--- config.mk ---
export PLATFORM = ihp-sg13g2
export DESIGN_NAME = axi_vga_fetch_sched
export DESIGN_NICKNAME = d
export VERILOG_FILES = /design/src/rtl/axi_vga_fetch_sched.sv
export SDC_FILE = /design/constraint.sdc
export NUM_CORES = 1
export LEC_CHECK = 0
export BUFFER_PORTS_ARGS = -buffer_cell sg13g2_buf_4
export CAP_MARGIN = 20
export CORE_MARGIN = 35
export CORE_UTILIZATION = 45
export DETAILED_ROUTE_END_ITERATION = 10
export HOLD_SLACK_MARGIN = 0.02
export SETUP_SLACK_MARGIN = 0.5
export SYNTH_ARGS = -nofsm -noshare
export SYNTH_HDL_FRONTEND = slang
export SYNTH_SLANG_ARGS = --single-unit
--- constraint.sdc ---
create_clock -name clk_i -period 5.05 [get_ports clk_i]
set_clock_uncertainty 0.15 [all_clocks]
set_input_delay 1.01 -clock clk_i [delete_from_list [all_inputs] [get_ports clk_i]]
set_output_delay 1.01 -clock clk_i [all_outputs]
set_load 0.02 [all_outputs]
--- src/rtl/axi_vga_fetch_sched.sv ---
// ---------------------------------------------------------------------------
// axi_vga_fetch_sched
//   Read-request scheduler for the VGA frame-buffer fetch path. Once per frame
//   it walks [frame_base, frame_base+frame_size) and issues AXI4 INCR AR bursts.
//   Each burst is cut at the configured length, the end of the frame and 4 KiB
//   address boundaries. An AR is raised only when the pixel FIFO has enough
//   unreserved credit for the whole burst and fewer than MaxOutstanding bursts
//   are still waiting for their R last.
//
// Ports
//   clk_i, rst_i        clock, synchronous active-high reset
//   enable_i            fetch enable; dropping it ends the frame after any
//                       pending AR handshake
//   frame_base_i        frame start address (bytes), latched on frame start
//   frame_size_i        frame size in bytes, latched on frame start
//   burst_len_i         maximum AXI len (beats-1), latched on frame start
//   frame_start_i       1-cycle pulse: begin the next frame (ignored when busy)
//   fifo_free_i         free entries in the pixel FIFO (beats)
//   ar_addr_o/len_o     AR payload
//   ar_valid_o/ready_i  AR handshake
//   r_beat_i, r_last_i  R handshake this cycle, and its last flag
//   busy_o              frame in progress or bursts outstanding (registered)
//   frame_done_o        1-cycle pulse once the last burst has fully returned
//
// Handshake: ar_valid_o follows strict valid/ready rules. Once raised it stays
// high with ar_addr_o/ar_len_o unchanged until the cycle where ar_ready_i is
// sampled high; credit is checked only when raising, never while holding.
//
// Debug: state_o exposes the FSM state (0 IDLE, 1 ISSUE, 2 DRAIN).
// ---------------------------------------------------------------------------
module axi_vga_fetch_sched #(
    parameter int AddrWidth      = 48,
    parameter int DataWidth      = 64,
    parameter int SizeWidth      = 32,
    parameter int FifoDepth      = 256,
    parameter int MaxOutstanding = 4,
    parameter int CntW           = $clog2(FifoDepth + 1)
) (
    input  logic                 clk_i,
    input  logic                 rst_i,
    input  logic                 enable_i,
    input  logic [AddrWidth-1:0] frame_base_i,
    input  logic [SizeWidth-1:0] frame_size_i,
    input  logic [7:0]           burst_len_i,
    input  logic                 frame_start_i,
    input  logic [CntW-1:0]      fifo_free_i,
    output logic [AddrWidth-1:0] ar_addr_o,
    output logic [7:0]           ar_len_o,
    output logic                 ar_valid_o,
    input  logic                 ar_ready_i,
    input  logic                 r_beat_i,
    input  logic                 r_last_i,
    output logic                 busy_o,
    output logic                 frame_done_o,
    output logic [1:0]           state_o
);

    localparam int BytesPerBeat = DataWidth / 8;
    localparam int BeatShift    = $clog2(BytesPerBeat);
    localparam int OutW         = $clog2(MaxOutstanding + 1);
    localparam int BW           = 13;              // holds up to 4096 beats
    localparam int RsvW         = CntW + 1;
    localparam int CrW          = CntW + BW + 2;   // signed credit arithmetic

    localparam logic [1:0] ST_IDLE  = 2'd0;
    localparam logic [1:0] ST_ISSUE = 2'd1;
    localparam logic [1:0] ST_DRAIN = 2'd2;

    logic [1:0]           state_q, state_d;
    logic [AddrWidth-1:0] addr_q, addr_d;
    logic [SizeWidth-1:0] beats_rem_q, beats_rem_d;
    logic [7:0]           len_max_q, len_max_d;
    logic [7:0]           ar_len_q, ar_len_d;
    logic                 ar_valid_q, ar_valid_d;
    logic [RsvW-1:0]      reserved_q, reserved_d;
    logic [OutW-1:0]      outst_q, outst_d;
    logic                 busy_q, busy_d;
    logic                 done_q, done_d;

    logic [BW-1:0]        len_beats, page_beats, cap_beats, beats, hs_beats;
    logic signed [CrW-1:0] credit;
    logic                 can_issue;
    logic                 ar_hs;

    // Beats left before the next 4 KiB boundary; addr_q is always beat aligned.
    assign len_beats  = BW'(len_max_q) + BW'(1);
    assign page_beats = (13'd4096 - {1'b0, addr_q[11:0]}) >> BeatShift;
    assign cap_beats  = (len_beats < page_beats) ? len_beats : page_beats;
    assign beats      = (beats_rem_q < SizeWidth'(cap_beats)) ? beats_rem_q[BW-1:0] : cap_beats;

    // reserved can exceed fifo_free_i if the FIFO shrinks; negative credit blocks.
    assign credit    = $signed(CrW'(fifo_free_i)) - $signed(CrW'(reserved_q));
    assign can_issue = (credit >= $signed(CrW'(beats))) && (outst_q < OutW'(MaxOutstanding));

    assign ar_hs    = ar_valid_q & ar_ready_i;
    assign hs_beats = BW'(ar_len_q) + BW'(1);

    always_comb begin
        state_d     = state_q;
        addr_d      = addr_q;
        beats_rem_d = beats_rem_q;
        len_max_d   = len_max_q;
        ar_len_d    = ar_len_q;
        ar_valid_d  = ar_valid_q;
        done_d      = 1'b0;

        // AR handshake and R beat in the same cycle net out.
        reserved_d = reserved_q + (ar_hs ? RsvW'(hs_beats) : RsvW'(0)) - RsvW'(r_beat_i);
        outst_d    = outst_q + OutW'(ar_hs) - OutW'(r_beat_i & r_last_i);

        case (state_q)
            ST_IDLE: begin
                if (frame_start_i && enable_i) begin
                    addr_d      = frame_base_i & ~AddrWidth'(BytesPerBeat - 1);
                    beats_rem_d = SizeWidth'(({1'b0, frame_size_i} +
                                  (SizeWidth + 1)'(BytesPerBeat - 1)) >> BeatShift);
                    len_max_d   = burst_len_i;
                    state_d     = (frame_size_i == '0) ? ST_DRAIN : ST_ISSUE;
                end
            end
            ST_ISSUE: begin
                if (ar_valid_q) begin
                    if (ar_ready_i) begin
                        ar_valid_d  = 1'b0;
                        addr_d      = addr_q + (AddrWidth'(hs_beats) << BeatShift);
                        beats_rem_d = beats_rem_q - SizeWidth'(hs_beats);
                        if ((beats_rem_d == '0) || !enable_i) begin
                            state_d = ST_DRAIN;
                        end
                    end
                end else if (!enable_i) begin
                    state_d = ST_DRAIN;
                end else if (can_issue) begin
                    ar_valid_d = 1'b1;
                    ar_len_d   = 8'(beats - BW'(1));
                end
            end
            ST_DRAIN: begin
                if (outst_q == '0) begin
                    done_d  = 1'b1;
                    state_d = ST_IDLE;
                end
            end
            default: state_d = ST_IDLE;
        endcase

        busy_d = (state_d != ST_IDLE) || (outst_d != '0);
    end

    always_ff @(posedge clk_i) begin
        if (rst_i) begin
            state_q     <= ST_IDLE;
            addr_q      <= '0;
            beats_rem_q <= '0;
            len_max_q   <= '0;
            ar_len_q    <= '0;
            ar_valid_q  <= 1'b0;
            reserved_q  <= '0;
            outst_q     <= '0;
            busy_q      <= 1'b0;
            done_q      <= 1'b0;
        end else begin
            state_q     <= state_d;
            addr_q      <= addr_d;
            beats_rem_q <= beats_rem_d;
            len_max_q   <= len_max_d;
            ar_len_q    <= ar_len_d;
            ar_valid_q  <= ar_valid_d;
            reserved_q  <= reserved_d;
            outst_q     <= outst_d;
            busy_q      <= busy_d;
            done_q      <= done_d;
        end
    end

    assign ar_addr_o    = addr_q;
    assign ar_len_o     = ar_len_q;
    assign ar_valid_o   = ar_valid_q;
    assign busy_o       = busy_q;
    assign frame_done_o = done_q;
    assign state_o      = state_q;

endmodule

-- After elaboration in Yosys (flattened, before gate mapping)
Index checks and enable logic that the tools add are counted.
- bits in registers: 114
- latch bits: 0
- bits in writable memories: 0
- ROM bits: 0
- input port bits: 104
- output and inout bits: 61
- logic and storage cells: 75
- memories: 0
- add/sub/neg operators: 12
- multiply operators: 0
- divide/modulo/power cells: 0
- magnitude comparators: 4
- eq/ne operators: 5
- shift-type cells: 0
- muxes and demuxes: 24
- bitwise logic cells: 4
- reductions and logical operators: 16
- operators with widths (cell ; count):
    2-to-1 mux 48 bit ; 3
    2-to-1 mux 32 bit ; 3
    case mux 48 bit (2 select lines) ; 1
    zero test 32 bit ; 2
    case mux 32 bit (2 select lines) ; 1
    adder 48 x 12 -> 48 bit ; 1
    adder 32 x 3 -> 33 bit, second input constant ; 1
    less-than comparator 32 x 10 -> 1 bit ; 1
    subtractor 32 x 9 -> 32 bit ; 1
    adder 8 x 1 -> 9 bit, second input constant ; 2
    greater-or-equal comparator 11 x 14 -> 1 bit ; 1
    2-to-1 mux 2 bit ; 7
    2-to-1 mux 13 bit ; 1
    subtractor 13 x 12 -> 13 bit, first input constant ; 1
    subtractor 9 x 10 -> 11 bit ; 1
    adder 10 x 9 -> 10 bit ; 1
    less-than comparator 9 x 10 -> 1 bit ; 1
    2-to-1 mux 10 bit ; 1
    subtractor 10 x 1 -> 10 bit ; 1
    2-to-1 mux 9 bit ; 1
    AND reduction 4 bit ; 2
    subtractor 8 x 1 -> 8 bit, second input constant ; 1
    inequality test 2 bit, second input constant ; 3
    case mux 2 bit (3 select lines) ; 1
    other kinds (17) ; 26

-- Longest topological paths before layout
Gate-level depths: netlist (run 1).
- depth after elaboration: 10
- gate-level depth with buffers: 23
- depth with buffers taken out: 17

-- Worst setup path before layout (run 1)
OpenSTA, ideal clock, no wires.
- path kind: input to register
- start: in frame_size_i[1]
- end: reg beats_rem_q[27]
- setup time: 0.120 ns
- arrival time: 3.564 ns
- data required time: 4.780 ns
- setup slack: 1.216 ns
- cell stages on the path: 21
- path buffers: 5
- path through: or3_2 and4_1 buf_2 and4_1 buf_4 nand4_1 nor2_2 and4_1 buf_2 and4_1 and2_1 buf_2 and4_1 and2_2 and3_1 buf_4 and4_2 nand2_1 xor2_1 a221oi_1 nor2b_1
- longest elaborated chain between the ends: 3
- RTL lines (what ; line ; source):
    from (decl) ; 43 ; input logic [SizeWidth-1:0] frame_size_i,
    adder 32 x 3 -> 33 bit ; 115 ; beats_rem_d = SizeWidth'(({1'b0, frame_size_i} +
    2-to-1 mux 32 bit ; 113 ; if (frame_start_i && enable_i) begin
    case mux 32 bit (2 select lines) ; 111 ; case (state_q)
    to (signal assigned) ; 165 ; beats_rem_q <= beats_rem_d;
    to (decl) ; 71 ; logic [SizeWidth-1:0] beats_rem_q, beats_rem_d;
Every way passes these cells. The select of a mux whose other input is x is not followed.
A chain may end at the register's enable or synchronous reset.

-- Worst setup path in the final report (run 1)
- start: reg addr_q[5] (netlist: ar_addr_o[5])
- end: reg ar_len_q[1] (netlist: ar_len_o[1])
- longest elaborated chain between the ends: 8
- elaborated cells between the ends (all ways): 9
- those cells by class: add/sub (2); order compare (3); mux (2); reduce/logical (2)
- RTL lines (what ; line ; source):
    from (decl) ; 70 ; logic [AddrWidth-1:0] addr_q, addr_d;
    from (signal assigned) ; 164 ; addr_q <= addr_d;
    subtractor 13 x 12 -> 13 bit (*) ; 87 ; assign page_beats = (13'd4096 - {1'b0, addr_q[11:0]}) >> BeatShift;
    less-than comparator 9 x 10 -> 1 bit ; 88 ; assign cap_beats = (len_beats < page_beats) ? len_beats : page_beats;
    2-to-1 mux 10 bit (*) ; 88 ;
    less-than comparator 32 x 10 -> 1 bit ; 89 ; assign beats = (beats_rem_q < SizeWidth'(cap_beats)) ? beats_rem_q[BW-1:0] : cap_beats;
    2-to-1 mux 13 bit (*) ; 89 ;
    greater-or-equal comparator 11 x 14 -> 1 bit ; 93 ; assign can_issue = (credit >= $signed(CrW'(beats))) && (outst_q < OutW'(MaxOutstanding));
    logical AND 1 bit ; 93 ;
    AND reduction 4 bit (no line) ; - ;
    to (signal assigned) ; 167 ; ar_len_q <= ar_len_d;
    to (decl) ; 73 ; logic [7:0] ar_len_q, ar_len_d;
Every way passes the cells marked *; elsewhere a longest branch is shown, timed or not.

==> metrics.md, run 1 <==
| Metric | Value |
|---|---|
| FF/Latch Area | 5440 sq um |
| Rows | 54 |
| Unrepaired setup endpoints after global routing | false |
| Core Region | 42700 sq um |
| Post-CTS Setup Repair Bufs | 0 |
| Number of fill cells in the layout | 2579 |
| Initial DRC count | 695 |
| Final non-filler cell total | 1842 |
| CP Data Arrival Time | 3.98 ns |
| Multi-input combinational cell area | 12400 sq um |
| Area grow syn2layout | 16.6% |
| Final Cycle Share | 78.1% |
| Initial antenna violation count | 0 |
| Synthesized area per cell | 12.5 sq um |
| Slew of the pin with the lowest slew margin | 0.535 ns |
| Initial Utilization | 46.2% |
| I/O Buffers | 158 |
| Startpoint class of the critical path | register |
| Pwr Density | 129 nW/um^2 |
| Largest net degree at the start of global routing | 17 |
| Max-cap viol count | 0 |
| DRT Pass-1 Iters | 4 |
| Cts bufs inserted | 17 |
| CTS tree | built |
| Sequential element share of the synthesized area | 27.5% |
| Leak | 1.33 uW |
| Via count | 11749 |
| Register bit total from synthesis | 111 |
| Kind of critical path | register to register |
| Clock latency on the worst-skew pair | 0.31 ns |
| Clock transition at the registers of the reported paths | 0.03 ns |
| DR WL/cell | 28.8 um |
| First-pass GRT wire length | 79.5 mm |
| # hold bufs at CTS | 0 |
| Post-DP HPWL | 43.8 mm |
| Slew margin rel. | 78.7% |
| Synth warn | 1 |
| Residual DRC | 0 |
| Status | finished with violations |
| Number of global-route vias before repair | 11478 |
| Final net count | 1947 |
| Share of layout cells above drive strength 1 | 11.1% |
| Fin. Hold Viols | 0 |
| Final Critical Period | 3.94 ns |
| Well tap count | 0 |
| Routed Antenna Nets | 0 |
| CTS max path bufs | 2 |
| IO Count | 165 |
| Htree depth | 4 |
| Gpl congestion | 0.526 |
| Die height | 279 um |
| FMAX | 0.254 GHz |
| DP Worst Slack | 0.939 ns |
| Syn Inst Count | 1574 |
| Routed WL | 53.0 mm |
| CP Cell Sequence | buf_1 -> or3_1 -> o21ai_1 -> a22oi_1 -> nor3_1 -> o21ai_1 -> a21oi_1 -> nor3_2 -> or4_1 -> a21oi_2 -> a21o_2 -> buf_1 -> mux2_1 -> nor4_1 -> a221oi_1 -> o21ai_1 -> o21ai_1 -> nand3b_1 -> buf_1 -> mux2_1 |
| Vias per std cell | 6.38 |
| Clk root buf | buf_8 |
| Worst Path Required | 5.08 ns |
| Mapped cell area | 19700 sq um |
| Critical path peak fanout | 8 |
| Clk sinks | 111 |
| Gr usage total | 8.77% |
| Slew Viols, Final | 0 |
| Remaining global-route overflow | 0 |
| Ant diodes | 0 |
| Failing checks | max-fanout violations |
| Die footprint | 78100 sq um |
| Crit end category | register |
| Peak supply drop | 4420 uV |
| Cell repeated most along the worst path | o21ai_1 |
| Setup TNS | 0 ns |
| Setup ws final | 1.11 ns |
| Worst min path class | register to register |
| Post-synthesis cell type count | 43 |
| Count of final setup violators | 0 |
| Cell count after placement | 1824 |
| Die Width | 279 um |
| Post_cts resized | 0 |
| CP max-delay cell | o21ai_1 |
| Slowest cell delay on critical path | 0.29 ns |
| Max-fanout violation count | 1 |
==> power by group <==
part / switching, uW / total, uW / internal (uW)
Clock: 272 / 748 / 475
Sequential: 60.4 / 1350 / 1290
Combinational: 507 / 867 / 360
==> cell type report <==
class	count	area share [%]
multi-input cells	1247	53.9
flip-flops and latches	111	23.6
repair buffers	288	14.1
tie cells	114	3.59
clock buffers	17	3.25
inverters	64	1.52
clock inverters	1	0.0236
==> critical path, delay by kind of cell, from the launching register on <==
kind / cells / cell delay [ns]
buffers and inverters: 3 / 0.61
AOI/OAI and AO/OA: 9 / 1.47
and+or+nand+nor: 6 / 0.94
muxes: 2 / 0.43
DFF: 1 / 0.21
==> layout by cell type, fill, tap and decap left out, drive strengths merged, types with 31 or more instances in the layout <==
| cell type | n |
|---|---|
| dfrbpq | 111 |
| o21ai | 183 |
| xnor2 | 80 |
| nand2 | 143 |
| nor3 | 60 |
| nor2 | 188 |
| buf | 305 |
| nand2b | 31 |
| a22oi | 58 |
| and2 | 33 |
| tiehi | 111 |
| nand3 | 60 |
| a21oi | 144 |
| a221oi | 47 |
| inv | 65 |
==> sequential cells by signal (all words and copies together), names as in the netlist <==
register / count
beats_rem_q: 32
len_max_q: 8
state_o: 2
busy_o: 1
frame_done_o: 1
ar_valid_o: 1
ar_addr_o: 45
reserved_q: 10
outst_q: 3
ar_len_o: 8
==> cell families (layout without fill, tap and decap cells) <==
group | after synthesis | count (layout) | synth area share (%)
AND/OR/NAND/NOR | 652 | 652 | 28.9
AO/OA/AOI/OAI | 462 | 462 | 23.8
buffers and inverters | 214 | 370 | 9.48
flip-flops | 111 | 111 | 27.5
XOR/XNOR | 110 | 110 | 8.09
multiplexers | 23 | 23 | 2.11
other | 2 | 114 | 0.0735
==> cell usage after synthesis, drive strengths merged <==
cell    count  area [sq um]
nand2b     31           281
nand3      60           544
and3       14           178
and2       33           305
mux2       23           417
tielo       1          7.26
nand4      16           174
a22oi      58           629
a21o       30           385
buf       150          1520
or3        11           142
dfrbpq    111          5440
nand3b      4          50.8
xnor2      80          1160
and4       15           221
a221oi     47           682
xor2       30           435
or2        22           200
nand2     143          1040
nor2b      21           194
tiehi       1          7.26
a21oi     144          1330
nor3       60           588
nor4       28           327
or4         6          87.1
o21ai     183          1660
inv        64           350
nor2      188          1380
==> routing by layer <==
layer   wire length, um  global-route usage (%)  vias up  part of all wire [%]
Metal4             1780                  0.0659        2                   3.4
Metal5               14                       0        -                 0.026
Metal1                -                       -     6013                     -
Metal2            27600                    21.7     5377                    52
Metal3            23600                    14.1      357                    45
==> worst paths after layout <==
path	depth (start not counted)	slack [ns]	start	to
setup / recovery	20	1.11	ar_addr_o[5]	ar_len_o[1]
hold / removal	2	0.15	len_max_q[7]	len_max_q[7]
setup reg to reg	20	1.11	ar_addr_o[5]	ar_len_o[1]
hold reg to reg	2	0.15	len_max_q[7]	len_max_q[7]
==> stage by stage <==
stage               total power, uW  hold slack, ns  util (%)  cell area (sq um)
finish                         2960           0.149      53.9              23000
global route                   3120           0.166      53.9              23000
CTS                            2980           0.154      53.9              23000
detailed placement             2210           0.145      52.1              22300
global placement               2200           0.145      52.1              22300
floorplan                      1990           0.126         -              20600
Power figures use the tool's default switching activity.
==> run 2: changes to the inputs <==
- ABC_AREA: not set -> 1
- PLACE_DENSITY: not set -> 0.66
- clock period: 5.05 -> 3.9 ns (I/O delays scaled with it)
==> metrics.md, run 2 <==
| Metric | Value |
|---|---|
| Synth warn | 1 |
| Status | finished with violations |
| Most common cell after layout, fill and taps aside | buf_1 |
| Register bit total from synthesis | 111 |
| Reg-to-reg setup timing slack | -0.18 ns |
| IO Count | 165 |
| Clk sinks | 111 |
| Max-fanout violation count | 1 |
| Cts bufs inserted | 17 |
| Post-DP HPWL | 35.7 mm |
| Slew Viols, Final | 0 |
| Count of final setup violators | 4 |
| Most frequent cells in the layout | buf_1, nand2_1, buf_4 |
| FMAX | 0.245 GHz |
| Rows | 50 |
| Residual DRC | 0 |
| Critical path peak fanout | 2 |
| CTS tree | built |
| Unrepaired setup endpoints after global routing | true |
| DP Worst Slack | 0.0660 ns |
| DR WL/cell | 25.3 um |
| Final Critical Period | 4.08 ns |
| Final Cycle Share | 105% |
| Clock transition at the registers of the reported paths | 0.03 ns |
| Cell repeated most along the worst path | buf_1 |
| Gpl congestion | 0.560 |
| Clock latency on the worst-skew pair | 0.30 ns |
| Kind of critical path | register to register |
| I/O Buffers | 158 |
| Leak | 0.925 uW |
| Die height | 264 um |
| Mapped cell area | 17000 sq um |
| CP Data Arrival Time | 4.08 ns |
| WP buf/inv | 43 |
| Syn Inst Count | 1385 |
| Largest net degree at the start of global routing | 17 |
| Synthesized area per cell | 12.3 sq um |
| Fin area | 24300 sq um |
| Die footprint | 69900 sq um |
| Count leader, synth | nand2_1 |
| Die Width | 264 um |
| Number of global-route vias before repair | 10571 |
| Area post-placement | 20100 sq um |
| Final net count | 2100 |
| Remaining global-route overflow | 0 |
| DRT Pass-1 Iters | 5 |
| Final core utilization | 66.4% |
| Crit end category | register |
| First-pass GRT wire length | 71.7 mm |
| CP max-delay cell | dfrbpq_2 |
| Sequential element share of the synthesized area | 32.0% |
| Slew margin rel. | 82.6% |
| Setup TNS | -0.425 ns |
| Routed Antenna Nets | 0 |
| Area grow syn2layout | 43.3% |
| Gr usage total | 8.83% |
| Max FFs per register | 45 |
| Routed WL | 50.9 mm |
| Vias per std cell | 5.68 |
| Initial antenna violation count | 0 |
| Share of layout cells above drive strength 1 | 23.4% |
| Top cells by count, synth | nand2_1, inv_1, a21oi_1 |
| Initial Utilization | 46.4% |
| Main synth FF type | dfrbpq_1 |
| Fin. Hold Viols | 0 |
| Startpoint class of the critical path | register |
| Worst min path class | register to register |
| Initial DRC count | 802 |
| CTS max path bufs | 2 |
| Post-synthesis cell type count | 39 |
| Peak supply drop | 3870 uV |
| Via count | 11403 |
| Htree depth | 4 |
| Slew of the pin with the lowest slew margin | 0.436 ns |
| Max-cap viol count | 0 |
| Well tap count | 0 |
| Dominant cell type by area after synthesis | dfrbpq_1 |
| Worst Path Required | 3.90 ns |
| Slowest cell delay on critical path | 0.19 ns |
| Cell family with most CP delay | buffers and inverters |
| Core Region | 36700 sq um |
| Synth area leaders | dfrbpq_1, nand2_1, a21oi_1, xnor2_1, o21ai_1 |
| Pwr Density | 165 nW/um^2 |
| Ant diodes | 0 |
| Setup ws final | -0.178 ns |
| Failing checks | max-fanout violations, negative setup slack |
| Yosys top cell area share | 32.0% |
| # hold bufs at CTS | 0 |
| Clk root buf | buf_8 |
[run 2: what timing repair did]
action                                  in CTS  in global routing
resized for setup                           27                227
hold endpoints to repair                     0                  0
pin swaps                                   40                 91
setup buffers                              214                 86
endpoints found under the setup margin      31                 52
[run 2: cell families after synthesis]
family                    Yosys count  share of synthesized area, %
xor gates and xnor gates          111                          9.48
DFF                               111                          32.0
and+or+nand+nor                   647                          32.3
AOI/OAI and AO/OA                 292                          16.9
other                               2                        0.0854
buffers and inverters             222                          9.25
[run 2: report_power, final]
group          internal [uW]  total (uW)  switching (uW)
Sequential              1680        1750            69.3
Combinational            584        1270             681
Clock                    656        1020             359
Total                   2920        4030            1110
[run 2: layout make-up]
cell class	count	area, sq um
repair buffers	543	5820
clock buffers	31	851
tie cells	114	827
inverters	159	885
flip-flops and latches	111	5450
clock inverters	1	5.44
fillers	1930	12300
multi-input cells	1050	10500
[run 2: worst paths after layout]
check | from | endpoint | cells after the start
setup reg to reg | ar_len_o[1] | ar_addr_o[4] | 48
hold reg to reg | len_max_q[0] | len_max_q[0] | 2
hold / removal | len_max_q[0] | len_max_q[0] | 2
setup / recovery | ar_len_o[1] | ar_addr_o[4] | 48
[run 2: per-layer routing]
| layer | vias to the layer above | global-route usage, % | wire, um | part of all wire, % |
|---|---|---|---|---|
| Metal5 | - | 0 | 19 | 0.037 |
| Metal2 | 5104 | 21.6 | 25100 | 49 |
| Metal1 | 5742 | - | - | - |
| Metal3 | 553 | 13.7 | 21600 | 42 |
| Metal4 | 4 | 0.901 | 4210 | 8.3 |
[run 2: stage by stage]
step | hold WS [ns] | power [uW] | cells
2_1_floorplan | 0.129 | 2430 | 1497
3_3_place_gp | 0.144 | 2670 | 1677
3_5_place_dp | 0.147 | 2690 | 1677
4_1_cts | 0.155 | 3780 | 1923
5_1_grt | 0.177 | 4210 | 2009
6_report | 0.155 | 4030 | 2009
[run 2: worst reg2reg max path, delay by kind of cell (launching register included)]
kind / cells / stage delay, ns
XOR/XNOR: 2 / 0.28
buffers and inverters: 43 / 3.03
AND/OR/NAND/NOR: 2 / 0.14
flip-flops: 1 / 0.19
AO/OA/AOI/OAI: 1 / 0.15
==> run 3: changes to the inputs <==
==> constraint.sdc (replaced) <==
create_clock -name clk_i -period 3.9 [get_ports clk_i]
set_clock_uncertainty 0.15 [all_clocks]
set_input_delay 0.39 -clock clk_i [delete_from_list [all_inputs] [get_ports clk_i]]
set_output_delay 0.39 -clock clk_i [all_outputs]
set_load 0.02 [all_outputs]
==> metrics.md, run 3 (synthesis results as in run 2) <==
| Metric | Value |
|---|---|
| Ant diodes | 0 |
| Final net count | 1913 |
| Final Cycle Share | 87.3% |
| Vias per std cell | 5.53 |
| Core Region | 36700 sq um |
| Sw frac | 26.6% |
| First-pass GRT wire length | 64.2 mm |
| Die height | 264 um |
| Max-cap viol count | 0 |
| Worst Path Required | 3.94 ns |
| Leak | 1.00 uW |
| Crit end category | register |
| Fin area | 22200 sq um |
| Max FFs per register | 45 |
| WL Metal4 | 1.50 mm |
| IO Count | 165 |
| Gpl congestion | 0.559 |
| Slowest cell delay on critical path | 0.23 ns |
| Post-DP HPWL | 35.5 mm |
| Failing checks | max-fanout violations |
| Multi-input combinational cell area | 10300 sq um |
| DRT Pass-1 Iters | 5 |
| Initial Utilization | 46.4% |
| Cts bufs inserted | 17 |
| Slew Viols, Final | 0 |
| Metal2 Wirelength | 23.0 mm |
| Routed WL | 43.8 mm |
| Most frequent cells in the layout | nand2_1, buf_1, buf_4 |
| CP Data Arrival Time | 3.44 ns |
| DR WL/cell | 24.1 um |
| FF/Latch Area | 5450 sq um |
| I/O Buffers | 158 |
| Clk root buf | buf_8 |
| Worst min path class | input port to register |
| P_sw | 1010 uW |
| Tot Pwr | 3800 uW |
| Fin. Hold Viols | 0 |
| Final non-filler cell total | 1822 |
| Kind of critical path | register to register |
| Max-fanout violation count | 1 |
| Critical path peak fanout | 6 |
| Share of layout cells above drive strength 1 | 19.1% |
| Area post-placement | 20000 sq um |
| Largest net degree at the start of global routing | 17 |
| Slew of the pin with the lowest slew margin | 0.374 ns |
| Clock transition at the registers of the reported paths | 0.03 ns |
| Number of fill cells in the layout | 2168 |
| Clk pwr share | 26.4% |
| Die footprint | 69900 sq um |
| Number of global-route vias before repair | 9718 |
| CTS max path bufs | 2 |
| Cell repeated most along the worst path | nand2_2 |
| Remaining global-route overflow | 0 |
| Routed Antenna Nets | 0 |
| CP max-delay cell | xnor2_1 |
| Unrepaired setup endpoints after global routing | true |
| Peak supply drop | 6820 uV |
| Cell count after placement | 1680 |
| Comb pwr share | 27.7% |
| Die Width | 264 um |
| Area grow syn2layout | 30.4% |
| Rows | 50 |
| Gr usage total | 7.89% |
| FMAX | 0.294 GHz |
| Routed length on Metal3 | 19.3 mm |
| Most common cell after layout, fill and taps aside | nand2_1 |
| Via count | 10077 |
| Well tap count | 0 |
| CTS tree | built |
| Residual DRC | 0 |
| Htree depth | 4 |
| Count of final setup violators | 0 |
| Slew margin rel. | 85.1% |
| Cell Int Power | 2790 uW |
| Setup TNS | 0 ns |
| Reg power frac | 45.9% |
| Startpoint class of the critical path | register |
| Initial DRC count | 551 |
| Pwr Density | 172 nW/um^2 |
| Clk sinks | 111 |
| Final Critical Period | 3.40 ns |
| Clock latency on the worst-skew pair | 0.30 ns |
| Status | finished with violations |
| Initial antenna violation count | 0 |
-- run 3: final timing paths --
check,from,end,slack [ns],cells past startpoint
setup / recovery,ar_len_o[0],busy_o,0.50,28
setup reg to reg,ar_len_o[0],busy_o,0.50,28
hold reg to reg,len_max_q[2],len_max_q[2],0.16,2
hold / removal,burst_len_i[2],len_max_q[2],0.15,3
-- run 3: per-layer routing --
layer	track usage (%)	part of all wire, %	vias up
Metal1	-	-	5380
Metal2	19.3	52	4481
Metal3	12.8	44	216
Metal4	0.123	3.4	0
Metal5	0	0	-
-- run 3: timing repair --
action | in CTS | in global routing
hold buffers | 0 | 0
gates resized for setup | 14 | 101
pin swaps | 19 | 75
setup endpoints to repair | 30 | 37
setup buffers | 30 | 80
-- run 3: area by class of cell --
| class | instances | share of cell area [%] |
|---|---|---|
| tie | 114 | 3.73 |
| sequential | 111 | 24.6 |
| timing repair buffer | 356 | 17.2 |
| multi-input combinational | 1050 | 46.6 |
| clock buffer | 31 | 3.84 |
| clock inverter | 1 | 0.0246 |
| inverter | 159 | 3.97 |
-- run 3: critical path: cells and delay by family, from the launching register on --
kind,cells,cell delay (ns)
AND/OR/NAND/NOR,21,2.03
XOR/XNOR,3,0.48
flip-flops,1,0.22
buffers and inverters,3,0.32
AO/OA/AOI/OAI,1,0.09
-- run 3: per-stage QoR --
step / hold slack [ns] / utilization, % / setup slack, ns
after CTS: 0.116 / 57.8 / 0.499
after detailed placement: 0.153 / 54.7 / 0.0988
after global placement: 0.144 / 54.7 / 0.225
final: 0.146 / 60.5 / 0.495
after global routing: 0.116 / 60.5 / 0.190
after floorplan: 0.129 / - / 0.483
-- run 3: power groups by stage --
stage | clock network (uW) | registers (uW) | logic (uW)
6_report | 1010 | 1740 | 1050
5_1_grt | 1070 | 1750 | 1160
4_1_cts | 1030 | 1750 | 956
3_5_place_dp | 0 | 1760 | 933
3_3_place_gp | 0 | 1760 | 920
2_1_floorplan | 0 | 1760 | 671
